## src/rtl/control_pipe_if.sv

```systemverilog
// ID/EX control-pipe bus: IF/ID-side inputs and EX-side control bundle.
// master drives the instruction side, slave is the control pipe.
interface control_pipe_if #(
  parameter int OPCODE_W = 5,
  parameter int DEPTH_W  = 4
);
  logic                in_valid;
  logic [OPCODE_W-1:0] opcode;
  logic                hazard;
  logic                hold;
  logic                flush;

  logic                ex_valid;
  logic                ex_branch;
  logic                ex_regwrite;
  logic                ex_memtoreg;
  logic                ex_memread;
  logic                ex_memwrite;
  logic                ex_alusrc;
  logic                ex_aluop;
  logic                ex_regdist;
  logic                ex_branchtype;
  logic                ex_push;
  logic                ex_pop;
  logic                ex_ret;
  logic                ex_jump;
  logic                stall_req;
  logic [DEPTH_W-1:0]  depth;
  logic                stack_ovf;
  logic                stack_unf;

  modport master (
    output in_valid, opcode, hazard, hold, flush,
    input  ex_valid, ex_branch, ex_regwrite,
    input  ex_memtoreg, ex_memread, ex_memwrite,
    input  ex_alusrc, ex_aluop, ex_regdist,
    input  ex_branchtype, ex_push, ex_pop,
    input  ex_ret, ex_jump, stall_req,
    input  depth, stack_ovf, stack_unf
  );

  modport slave (
    input  in_valid, opcode, hazard, hold, flush,
    output ex_valid, ex_branch, ex_regwrite,
    output ex_memtoreg, ex_memread, ex_memwrite,
    output ex_alusrc, ex_aluop, ex_regdist,
    output ex_branchtype, ex_push, ex_pop,
    output ex_ret, ex_jump, stall_req,
    output depth, stack_ovf, stack_unf
  );
endinterface

```

## src/rtl/control_pipe.sv

```systemverilog
// ID-stage control decode registered into ID/EX, with CALL/RET depth
// tracking and a RET bubble FSM that stalls fetch.
module control_pipe #(
  parameter int OPCODE_W    = 5,
  parameter int STACK_DEPTH = 8,
  parameter int RET_BUBBLES = 2,
  parameter int DEPTH_W     = $clog2(STACK_DEPTH+1)
) (
  input logic           clk,
  input logic           rst,
  control_pipe_if.slave bus
);

  localparam logic [OPCODE_W-1:0] OP_ART  = OPCODE_W'(0);
  localparam logic [OPCODE_W-1:0] OP_LOG  = OPCODE_W'(1);
  localparam logic [OPCODE_W-1:0] OP_JMP  = OPCODE_W'(2);
  localparam logic [OPCODE_W-1:0] OP_BQE  = OPCODE_W'(3);
  localparam logic [OPCODE_W-1:0] OP_BNE  = OPCODE_W'(4);
  localparam logic [OPCODE_W-1:0] OP_CALL = OPCODE_W'(5);
  localparam logic [OPCODE_W-1:0] OP_RET  = OPCODE_W'(6);
  localparam logic [OPCODE_W-1:0] OP_LD   = OPCODE_W'(7);
  localparam logic [OPCODE_W-1:0] OP_ST   = OPCODE_W'(8);
  localparam logic [OPCODE_W-1:0] OP_CRY  = OPCODE_W'(9);
  localparam logic [OPCODE_W-1:0] OP_IMM  = OPCODE_W'(10);

  localparam int WC_W =
    (RET_BUBBLES > 1) ? $clog2(RET_BUBBLES+1) : 1;
  localparam bit HAS_WAIT = (RET_BUBBLES > 0);
  localparam logic [DEPTH_W-1:0] DMAX =
    DEPTH_W'(STACK_DEPTH);

  typedef struct packed {
    logic branch;
    logic regwrite;
    logic memtoreg;
    logic memread;
    logic memwrite;
    logic alusrc;
    logic aluop;
    logic regdist;
    logic branchtype;
    logic push;
    logic pop;
    logic ret;
    logic jump;
  } ctrl_t;

  typedef enum logic {
    IDLE,
    RET_WAIT
  } state_t;

  ctrl_t             dec;
  ctrl_t             ex_q, ex_d;
  logic              valid_q, valid_d;
  logic [DEPTH_W-1:0] depth_q, depth_d;
  logic              ovf_q, ovf_d;
  logic              unf_q, unf_d;
  state_t            state_q, state_d;
  logic [WC_W-1:0]   wcnt_q, wcnt_d;

  logic accept;
  logic at_max;
  logic at_zero;
  logic call_sup;
  logic ret_sup;
  logic take;

  always_comb begin
    dec = '0;
    unique case (bus.opcode)
      OP_ART, OP_LOG: begin
        dec.regdist  = 1'b1;
        dec.regwrite = 1'b1;
      end
      OP_JMP: dec.jump = 1'b1;
      OP_BQE: dec.branch = 1'b1;
      OP_BNE: begin
        dec.branch     = 1'b1;
        dec.branchtype = 1'b1;
      end
      OP_CALL: begin
        dec.push = 1'b1;
        dec.jump = 1'b1;
      end
      OP_RET: begin
        dec.pop = 1'b1;
        dec.ret = 1'b1;
      end
      OP_LD: begin
        dec.memread  = 1'b1;
        dec.memtoreg = 1'b1;
        dec.regwrite = 1'b1;
        dec.alusrc   = 1'b1;
      end
      OP_ST: begin
        dec.memwrite = 1'b1;
        dec.alusrc   = 1'b1;
      end
      OP_CRY: dec.regwrite = 1'b1;
      OP_IMM: begin
        dec.regwrite = 1'b1;
        dec.alusrc   = 1'b1;
      end
      default: dec = '0;
    endcase
  end

  assign accept = bus.in_valid & ~bus.hazard &
                  ~bus.hold & ~bus.flush &
                  (state_q == IDLE);
  assign at_max   = (depth_q == DMAX);
  assign at_zero  = (depth_q == '0);
  assign call_sup = dec.push & at_max;
  assign ret_sup  = dec.pop & at_zero;
  assign take     = accept & ~call_sup & ~ret_sup;

  // flush outranks hold; a suppressed CALL/RET becomes a bubble
  always_comb begin
    ex_d    = ex_q;
    valid_d = valid_q;
    if (bus.flush) begin
      ex_d    = '0;
      valid_d = 1'b0;
    end else if (!bus.hold) begin
      ex_d    = take ? dec : '0;
      valid_d = take;
    end
  end

  always_comb begin
    depth_d = depth_q;
    ovf_d   = ovf_q | (accept & call_sup);
    unf_d   = unf_q | (accept & ret_sup);
    if (take && dec.push)
      depth_d = depth_q + 1'b1;
    else if (take && dec.pop)
      depth_d = depth_q - 1'b1;
  end

  always_comb begin
    state_d = state_q;
    wcnt_d  = wcnt_q;
    unique case (state_q)
      IDLE: begin
        if (HAS_WAIT && take && dec.pop) begin
          state_d = RET_WAIT;
          wcnt_d  = WC_W'(RET_BUBBLES);
        end
      end
      RET_WAIT: begin
        wcnt_d = wcnt_q - 1'b1;
        if (bus.flush || wcnt_q == WC_W'(1)) begin
          state_d = IDLE;
          wcnt_d  = '0;
        end
      end
      default: begin
        state_d = IDLE;
        wcnt_d  = '0;
      end
    endcase
  end

  always_ff @(posedge clk) begin
    if (rst) begin
      ex_q    <= '0;
      valid_q <= 1'b0;
      depth_q <= '0;
      ovf_q   <= 1'b0;
      unf_q   <= 1'b0;
      state_q <= IDLE;
      wcnt_q  <= '0;
    end else begin
      ex_q    <= ex_d;
      valid_q <= valid_d;
      depth_q <= depth_d;
      ovf_q   <= ovf_d;
      unf_q   <= unf_d;
      state_q <= state_d;
      wcnt_q  <= wcnt_d;
    end
  end

  assign bus.ex_valid      = valid_q;
  assign bus.ex_branch     = ex_q.branch;
  assign bus.ex_regwrite   = ex_q.regwrite;
  assign bus.ex_memtoreg   = ex_q.memtoreg;
  assign bus.ex_memread    = ex_q.memread;
  assign bus.ex_memwrite   = ex_q.memwrite;
  assign bus.ex_alusrc     = ex_q.alusrc;
  assign bus.ex_aluop      = ex_q.aluop;
  assign bus.ex_regdist    = ex_q.regdist;
  assign bus.ex_branchtype = ex_q.branchtype;
  assign bus.ex_push       = ex_q.push;
  assign bus.ex_pop        = ex_q.pop;
  assign bus.ex_ret        = ex_q.ret;
  assign bus.ex_jump       = ex_q.jump;
  assign bus.stall_req     = (state_q == RET_WAIT);
  assign bus.depth         = depth_q;
  assign bus.stack_ovf     = ovf_q;
  assign bus.stack_unf     = unf_q;

endmodule

```

## src/flat_wrapper.sv

```systemverilog
// flat-port wrapper written by rule: the top's interface ports become plain ports
module control_pipe_flat 
#(
  parameter int OPCODE_W    = 5,
  parameter int STACK_DEPTH = 8,
  parameter int RET_BUBBLES = 2,
  parameter int DEPTH_W     = $clog2(STACK_DEPTH+1)
)
  (clk, rst, bus_in_valid, bus_opcode, bus_hazard, bus_hold, bus_flush, bus_ex_valid, bus_ex_branch, bus_ex_regwrite, bus_ex_memtoreg, bus_ex_memread, bus_ex_memwrite, bus_ex_alusrc, bus_ex_aluop, bus_ex_regdist, bus_ex_branchtype, bus_ex_push, bus_ex_pop, bus_ex_ret, bus_ex_jump, bus_stall_req, bus_depth, bus_stack_ovf, bus_stack_unf);
  control_pipe_if #(.OPCODE_W(OPCODE_W), .DEPTH_W(DEPTH_W)) bus_i ();
  input logic clk;
  input logic rst;
  input wire logic [$bits(bus_i.in_valid)-1:0] bus_in_valid;
  input wire logic [$bits(bus_i.opcode)-1:0] bus_opcode;
  input wire logic [$bits(bus_i.hazard)-1:0] bus_hazard;
  input wire logic [$bits(bus_i.hold)-1:0] bus_hold;
  input wire logic [$bits(bus_i.flush)-1:0] bus_flush;
  output wire logic [$bits(bus_i.ex_valid)-1:0] bus_ex_valid;
  output wire logic [$bits(bus_i.ex_branch)-1:0] bus_ex_branch;
  output wire logic [$bits(bus_i.ex_regwrite)-1:0] bus_ex_regwrite;
  output wire logic [$bits(bus_i.ex_memtoreg)-1:0] bus_ex_memtoreg;
  output wire logic [$bits(bus_i.ex_memread)-1:0] bus_ex_memread;
  output wire logic [$bits(bus_i.ex_memwrite)-1:0] bus_ex_memwrite;
  output wire logic [$bits(bus_i.ex_alusrc)-1:0] bus_ex_alusrc;
  output wire logic [$bits(bus_i.ex_aluop)-1:0] bus_ex_aluop;
  output wire logic [$bits(bus_i.ex_regdist)-1:0] bus_ex_regdist;
  output wire logic [$bits(bus_i.ex_branchtype)-1:0] bus_ex_branchtype;
  output wire logic [$bits(bus_i.ex_push)-1:0] bus_ex_push;
  output wire logic [$bits(bus_i.ex_pop)-1:0] bus_ex_pop;
  output wire logic [$bits(bus_i.ex_ret)-1:0] bus_ex_ret;
  output wire logic [$bits(bus_i.ex_jump)-1:0] bus_ex_jump;
  output wire logic [$bits(bus_i.stall_req)-1:0] bus_stall_req;
  output wire logic [$bits(bus_i.depth)-1:0] bus_depth;
  output wire logic [$bits(bus_i.stack_ovf)-1:0] bus_stack_ovf;
  output wire logic [$bits(bus_i.stack_unf)-1:0] bus_stack_unf;
  assign bus_i.in_valid = bus_in_valid;
  assign bus_i.opcode = bus_opcode;
  assign bus_i.hazard = bus_hazard;
  assign bus_i.hold = bus_hold;
  assign bus_i.flush = bus_flush;
  assign bus_ex_valid = bus_i.ex_valid;
  assign bus_ex_branch = bus_i.ex_branch;
  assign bus_ex_regwrite = bus_i.ex_regwrite;
  assign bus_ex_memtoreg = bus_i.ex_memtoreg;
  assign bus_ex_memread = bus_i.ex_memread;
  assign bus_ex_memwrite = bus_i.ex_memwrite;
  assign bus_ex_alusrc = bus_i.ex_alusrc;
  assign bus_ex_aluop = bus_i.ex_aluop;
  assign bus_ex_regdist = bus_i.ex_regdist;
  assign bus_ex_branchtype = bus_i.ex_branchtype;
  assign bus_ex_push = bus_i.ex_push;
  assign bus_ex_pop = bus_i.ex_pop;
  assign bus_ex_ret = bus_i.ex_ret;
  assign bus_ex_jump = bus_i.ex_jump;
  assign bus_stall_req = bus_i.stall_req;
  assign bus_depth = bus_i.depth;
  assign bus_stack_ovf = bus_i.stack_ovf;
  assign bus_stack_unf = bus_i.stack_unf;
  control_pipe #(.OPCODE_W(OPCODE_W), .STACK_DEPTH(STACK_DEPTH), .RET_BUBBLES(RET_BUBBLES), .DEPTH_W(DEPTH_W)) u_core (.clk(clk), .rst(rst), .bus(bus_i));
endmodule
```

## config.mk

```make
export PLATFORM = asap7
export DESIGN_NAME = control_pipe_flat
export DESIGN_NICKNAME = d
export VERILOG_FILES = /design/src/rtl/control_pipe_if.sv /design/src/rtl/control_pipe.sv /design/src/flat_wrapper.sv
export SDC_FILE = /design/constraint.sdc
export NUM_CORES = 1
export LEC_CHECK = 0
export BUFFER_PORTS_ARGS = -buffer_cell BUFx2_ASAP7_75t_R
export CAP_MARGIN = 20
export CORE_ASPECT_RATIO = 0.75
export CORE_MARGIN = 1.2
export CORE_UTILIZATION = 54
export CORNER = BC
export DETAILED_ROUTE_END_ITERATION = 16
export GPL_ROUTABILITY_DRIVEN = 0
export GPL_TIMING_DRIVEN = 0
export PLACE_DENSITY_LB_ADDON = 0.25
export SYNTH_ARGS = -nofsm -noshare
export SYNTH_HDL_FRONTEND = slang
export SYNTH_SLANG_ARGS = --single-unit
```

## constraint.sdc

```tcl
# times in ps, capacitances in fF
create_clock -name clk -period 240 [get_ports clk]
set_input_delay 36 -clock clk [delete_from_list [all_inputs] [get_ports clk]]
set_output_delay 36 -clock clk [all_outputs]
set_load 2 [all_outputs]
```

==> results of run 1 <==
==> cell usage in the layout, fill, tap and decap left out, types with 2 or more instances in the layout <==
cell type  Yosys  final
NOR2x1         4      4
BUFx3          3      3
NAND3x1        3      3
OR5x1          4      4
AND2x2        10     10
AND4x1         6      6
OA21x2        13     13
NAND2x1        7      7
AND3x1         7      7
BUFx6f         2      2
AND5x1         3      3
DFFHQNx1      20     20
OA211x2        8      8
AO21x1         4      4
BUFx2          5     34
INVx3          2      2
AOI21x1        7      7
INVx1         26     26
OR2x2          2      2
OR3x1          4      4
==> worst max path at each step <==
| stage | start | end | cells past startpoint |
|---|---|---|---|
| floorplan | u_core.bus.stall_req | u_core.bus.depth[2] | 7 |
| global placement | bus_opcode[0] | u_core.bus.depth[2] | 8 |
| detailed placement | bus_opcode[0] | u_core.bus.depth[2] | 8 |
| CTS | u_core.bus.stall_req | u_core.bus.depth[2] | 7 |
| global route | u_core.bus.stall_req | u_core.bus.depth[2] | 7 |
| finish | u_core.bus.stall_req | u_core.bus.depth[2] | 7 |
==> power by group through the flow <==
stage	registers (mW)	logic (mW)	clock network (mW)
3_3_place_gp	0.130	0.0254	0
4_1_cts	0.125	0.0260	0.0679
6_report	0.125	0.0263	0.0670
2_1_floorplan	0.130	0.0194	0
3_5_place_dp	0.130	0.0259	0
5_1_grt	0.125	0.0275	0.0711
==> per-stage QoR <==
stage	instance area, um^2	utilization	hold WS, ps	std cells	worst slack, ps
6_report	21.0	0.701	10.5	216	5.12
5_1_grt	21.0	0.701	10.7	216	0.401
4_1_cts	21.0	0.701	10.8	216	6.37
3_5_place_dp	20.7	0.689	45.7	212	0.149
3_3_place_gp	20.7	0.689	44.9	212	1.48
2_1_floorplan	17.8	-	45.4	152	11.9
==> cell usage after synthesis (2+ instances only) <==
| master | instances |
|---|---|
| AND3x1 | 7 |
| OR5x1 | 4 |
| NAND2x1 | 7 |
| BUFx2 | 5 |
| AO21x1 | 4 |
| AOI21x1 | 7 |
| NAND3x1 | 3 |
| NOR2x1 | 4 |
| OR3x1 | 4 |
| BUFx3 | 3 |
| INVx3 | 2 |
| OA211x2 | 8 |
| AND2x2 | 10 |
| AND5x1 | 3 |
| DFFHQNx1 | 20 |
| OR2x2 | 2 |
| INVx1 | 26 |
| BUFx6f | 2 |
| AND4x1 | 6 |
| OA21x2 | 13 |
==> per-layer routing <==
metal	track usage	share of wire	vias to the layer above
M1	-	-	565
M4	0.0353	0.13	17
M3	0.130	0.45	94
M7	0	0	-
M6	0	0	0
M2	0.145	0.37	735
M5	0.0178	0.047	0
==> cell families (layout without fill, tap and decap cells) <==
kind of cell             count (synthesis)  after routing
flip-flops                              20             20
XOR/XNOR                                 1              1
adder cells (fa/ha/maj)                  1              1
AO/OA/AOI/OAI                           33             33
buffers and inverters                   40             70
AND/OR/NAND/NOR                         56             56
other                                    1              1
==> worst max-delay path: stages, from the launching register on <==
cell      delay, ps
DFFHQNx1         56
INVx4             7
OR5x1            39
OR3x4            39
FAx1             22
AND4x1           31
OA21x2           18
OA21x2           14
==> area by class of cell <==
type	instances	area, um^2	area share
tap	34	0.991	0.0472
clock buffer	4	0.335	0.0160
multi-input combinational	91	9.56	0.455
timing repair buffer	26	1.90	0.0902
tie	1	0.0437	0.00208
sequential	20	5.83	0.278
buffer	10	0.919	0.0437
inverter	30	1.43	0.0680
==> results.yml, run 1 <==
power_and_ir_drop:
  static-leakage-power_nw: 14.4
  peakVddDrop_uv: 3150
  powerDensity_nw_per_um2: 10400
  power_mw: 0.218
  p_seq_frac: 0.573
  p_sw_frac: 0.258
  clkPwrFrac: 0.307
  internal-power_mw: 0.162
  combPwrFrac: 0.120
  switchingPower_mw: 0.0563
setup_path:
  reg2reg_depth: 7
  crit_path_end_kind: "flip-flop"
  crit_type: "flip-flop to flip-flop"
  rrSetupSlack_ps: 5
  required_ps: 268
  critical_path.max_fanout: 5
  r2r-start: "u_core.bus.stall_req"
  cp.arrival_ps: 263
  worstSetupStartpointType: "flip-flop"
  worstReg2RegEnd: "u_core.bus.depth[2]"
clock_tree:
  insertion_delay_ps: 35
  h-tree-depth: 1
  clk_pin_slew_ps: 26
  cts_setup_buffers: 0
  root_buffer: "BUFx2"
  cts-hold-fix-buffers: 0
  cts_tree: "built"
  clk_path_buf_depth: 2
  clock_sinks: 20
  numCtsBuffers: 3
  cts_resized: 0
floorplanning:
  dieHeight_um: 7.37
  die_w_um: 9.03
  core-area_um2: 30.0
  io_pins: 32
  row_count: 17
  start_util: 0.593
  die-area_um2: 66.5
drt:
  drt.antenna.violating_nets: 0
  wl_m3_um: 153
  drc: 0
  viasPerCell: 6.53
  firstDrtPassIters: 2
  vias: 1411
  wl_m2_um: 127
  dr_wl_m4_um: 43
  wire_per_inst_um: 1.58
  drt_iter0_markers: 34
  drt-total-wl_um: 341
timing:
  relSlewSlack: 0.866
  finClkSkew_ps: 2.53
  hold_viol: 0
  fmax_mhz: 4260
  min_period_ps: 235
  finalCritPeriodShare: 0.979
  maxSlewViolCount: 0
  tns_ps: 0
  finalSetupViolCount: 0
  rsz0062_at_grt: "false"
  tightestPinTransition_ps: 42.8
logic_synthesis:
  synth_largest_area_cell: "DFFHQNx1"
  syn_inst: 152
  ys_types: 32
  synth_comb_area_leader: "simple AND/OR/NAND/NOR gates"
  synthAdderAreaFrac: 0.0115
  yosys_warnings: 1
  synth-xor-area-share: 0.00902
  synth_top_area_share: 0.328
  synthSimpleGateAreaFrac: 0.318
  synth-seq-cells: 20
  yosys-top-cells-area: "DFFHQNx1 33%, OA21x2 7.5%, INVx1 6.4%"
  synth_ff_type: "DFFHQNx1"
  yosysSeqAreaShare: 0.328
  syn-num-nets: 164
  synthArstFlopShare: 0
  avgSynthCellArea_um2: 0.117
  synth_compound_area_frac: 0.199
  synthesis.area_um2: 17.8
global_routing:
  grt_max_degree: 12
  overflow: 0
  grt_pass1_vias: 1323
  track_usage: 0.0674
  grt_first_pass_wirelength_um: 567
outcome:
  outcome: "finished, final reports clean"
placement:
  io_buffers: 26
  dp_hpwl_um: 285
final_layout:
  largest_register_ffs: 4
  areaGrowthSynthToFinish_pct: 18.1
  antenna_cells: 0
  drive_above_1_share: 0.451
  nFillCells: 174
  nets: 195
hold_path:
  hp-class: "input pin to flip-flop"
  holdPathEnd: "u_core.wcnt_q[0]"
  worstHoldStart: "rst"
  holdPathStages: 2
job:
  cap_viol_max_count: 0
No activity file was read; power rests on OpenSTA's default activity.
==> inputs of run 2 (changes only) <==
Settings changed: CORE_UTILIZATION 54 to 49.
Clock period 240 ps to 208 ps, I/O delays scaled along.
==> results.yml, run 2 (same netlist as run 1, synthesis figures left out) <==
setup_path:
  crit_type: "flip-flop to flip-flop"
  rrSetupSlack_ps: -3
  required_ps: 238
  worstSetupStartpointType: "flip-flop"
  r2r-start: "u_core.bus.stall_req"
  path_cells: "INVx4, OR5x1, OR3x4, FAx1, AND4x1, OA21x2, OA21x2"
  crit_path_end_kind: "flip-flop"
  cp.arrival_ps: 241
  cpPeakStageDelay_ps: 50
  reg2reg_depth: 7
  cpMostUsedCell: "OA21x2"
  worstReg2RegEnd: "u_core.bus.depth[2]"
  critical_path.max_fanout: 2
  crit_slowest_cell: "DFFHQNx2"
timing:
  min_period_ps: 211
  finalCritPeriodShare: 1.01
  fmax_mhz: 4740
  hold_viol: 0
  finalSetupViolCount: 1
  tightestPinTransition_ps: 41.5
  tns_ps: -3.05
  finClkSkew_ps: 2.32
  maxSlewViolCount: 0
  rsz0062_at_grt: "true"
  relSlewSlack: 0.870
  layout_setup_ws_ps: -3.05
clock_tree:
  h-tree-depth: 1
  clk_path_buf_depth: 2
  clk_pin_slew_ps: 27
  root_buffer: "BUFx2"
  cts_tree: "built"
  insertion_delay_ps: 35
  numCtsBuffers: 3
  clock_sinks: 20
outcome:
  violations: "setup timing"
  outcome: "finished, violations left"
power_and_ir_drop:
  static-leakage-power_nw: 15.7
  power_mw: 0.247
  powerDensity_nw_per_um2: 11300
  peakVddDrop_uv: 3450
  switchingPower_mw: 0.0686
  p_seq_frac: 0.583
  clkPwrFrac: 0.292
  internal-power_mw: 0.179
  p_sw_frac: 0.277
  combPwrFrac: 0.125
final_layout:
  mostFrequentLayoutCell: "BUFx2"
  drive_above_1_share: 0.489
  nets: 203
  antenna_cells: 0
  largest_register_ffs: 4
  areaGrowthSynthToFinish_pct: 22.9
  final_cell_mix: "34 x BUFx2, 26 x INVx1, 18 x DFFHQNx1"
floorplanning:
  dieHeight_um: 7.62
  die-area_um2: 71.3
  io_pins: 32
  die_w_um: 9.36
  core-area_um2: 33.6
  row_count: 18
  start_util: 0.530
global_routing:
  grt_pass1_vias: 1354
  grt_max_degree: 13
  overflow: 0
  track_usage: 0.0620
  grt_first_pass_wirelength_um: 583
hold_path:
  worstHoldStart: "rst"
  holdPathEnd: "u_core.wcnt_q[0]"
  hp-class: "input pin to flip-flop"
  holdPathStages: 2
drt:
  firstDrtPassIters: 4
  drt_iter0_markers: 45
  wire_per_inst_um: 1.58
  viasPerCell: 6.42
  drc: 0
  drt-total-wl_um: 358
  drt.antenna.violating_nets: 0
  vias: 1451
job:
  cap_viol_max_count: 0
placement:
  io_buffers: 26
  dp_hpwl_um: 281
[run 2: cell count changes in the layout (fill, tap and decap cells not counted)]
cell | before | now
INVx3 | 2 | 3
BUFx4f | 1 | 0
AND3x1 | 7 | 6
DFFHQNx2 | 0 | 2
AND3x4 | 0 | 1
DFFHQNx1 | 20 | 18
BUFx3 | 3 | 11
[run 2: power by group through the flow]
stage	logic (mW)	clock network [mW]	registers [mW]
6_report	0.0310	0.0722	0.144
5_1_grt	0.0323	0.0768	0.144
4_1_cts	0.0304	0.0737	0.144
3_5_place_dp	0.0298	0	0.150
3_3_place_gp	0.0294	0	0.150
2_1_floorplan	0.0224	0	0.150
[run 2: worst max-delay path by stage]
stage / start / end / slack, ps / depth (start not counted)
2_1_floorplan: u_core.bus.stall_req / u_core.bus.depth[2] / -14 / 7
3_3_place_gp: bus_opcode[0] / u_core.bus.depth[2] / -26 / 8
3_5_place_dp: bus_opcode[0] / u_core.bus.depth[2] / -29 / 8
4_1_cts: u_core.bus.stall_req / u_core.bus.depth[2] / -9 / 7
5_1_grt: u_core.bus.stall_req / u_core.bus.depth[2] / -6 / 7
6_report: u_core.bus.stall_req / u_core.bus.depth[2] / -3 / 7
[run 2: worst max-delay path: cells and delay by family, from the launching register on]
family                   cells  cell delay (ps)
AND/OR/NAND/NOR              3               96
flip-flops                   1               50
AO/OA/AOI/OAI                2               33
adder cells (fa/ha/maj)      1               21
buffers and inverters        1                6
[run 2: per-stage QoR]
step	worst slack (ps)	utilization	cell area [um^2]	hold WS (ps)	instances
after floorplan	-14.0	-	17.8	40.6	152
after global placement	-25.9	0.618	20.7	44.9	214
after detailed placement	-28.9	0.618	20.7	45.5	214
after CTS	-9.11	0.651	21.9	5.31	226
after global routing	-6.37	0.651	21.9	5.12	226
final	-3.05	0.651	21.9	5.36	226
[run 2: layout make-up]
| type | count | area [um^2] |
|---|---|---|
| Clock inverter | 1 | 0.0729 |
| Sequential cell | 20 | 5.86 |
| Timing Repair Buffer | 35 | 2.68 |
| Fill cell | 188 | 11.7 |
| Tie cell | 1 | 0.0437 |
| Inverter | 30 | 1.43 |
| Clock buffer | 3 | 0.219 |
| Buffer | 9 | 0.831 |
| Multi-Input combinational cell | 91 | 9.68 |
| Tap cell | 36 | 1.05 |
[run 2: what timing repair did]
action	4_1_cts	5_1_grt
setup buffers	8	1
endpoints found under the setup margin	2	2
hold endpoints to repair	0	0
gates resized for setup	3	0
pin swaps	4	3
hold buffers	0	0
[run 2: per-layer routing]
| layer | up-vias | wire length, um | global-route usage |
|---|---|---|---|
| M7 | - | 0 | 0 |
| M6 | 0 | 0 | 0 |
| M5 | 0 | 16 | 0.0163 |
| M4 | 18 | 38 | 0.0335 |
| M3 | 88 | 170 | 0.127 |
| M2 | 764 | 133 | 0.125 |
| M1 | 581 | - | - |
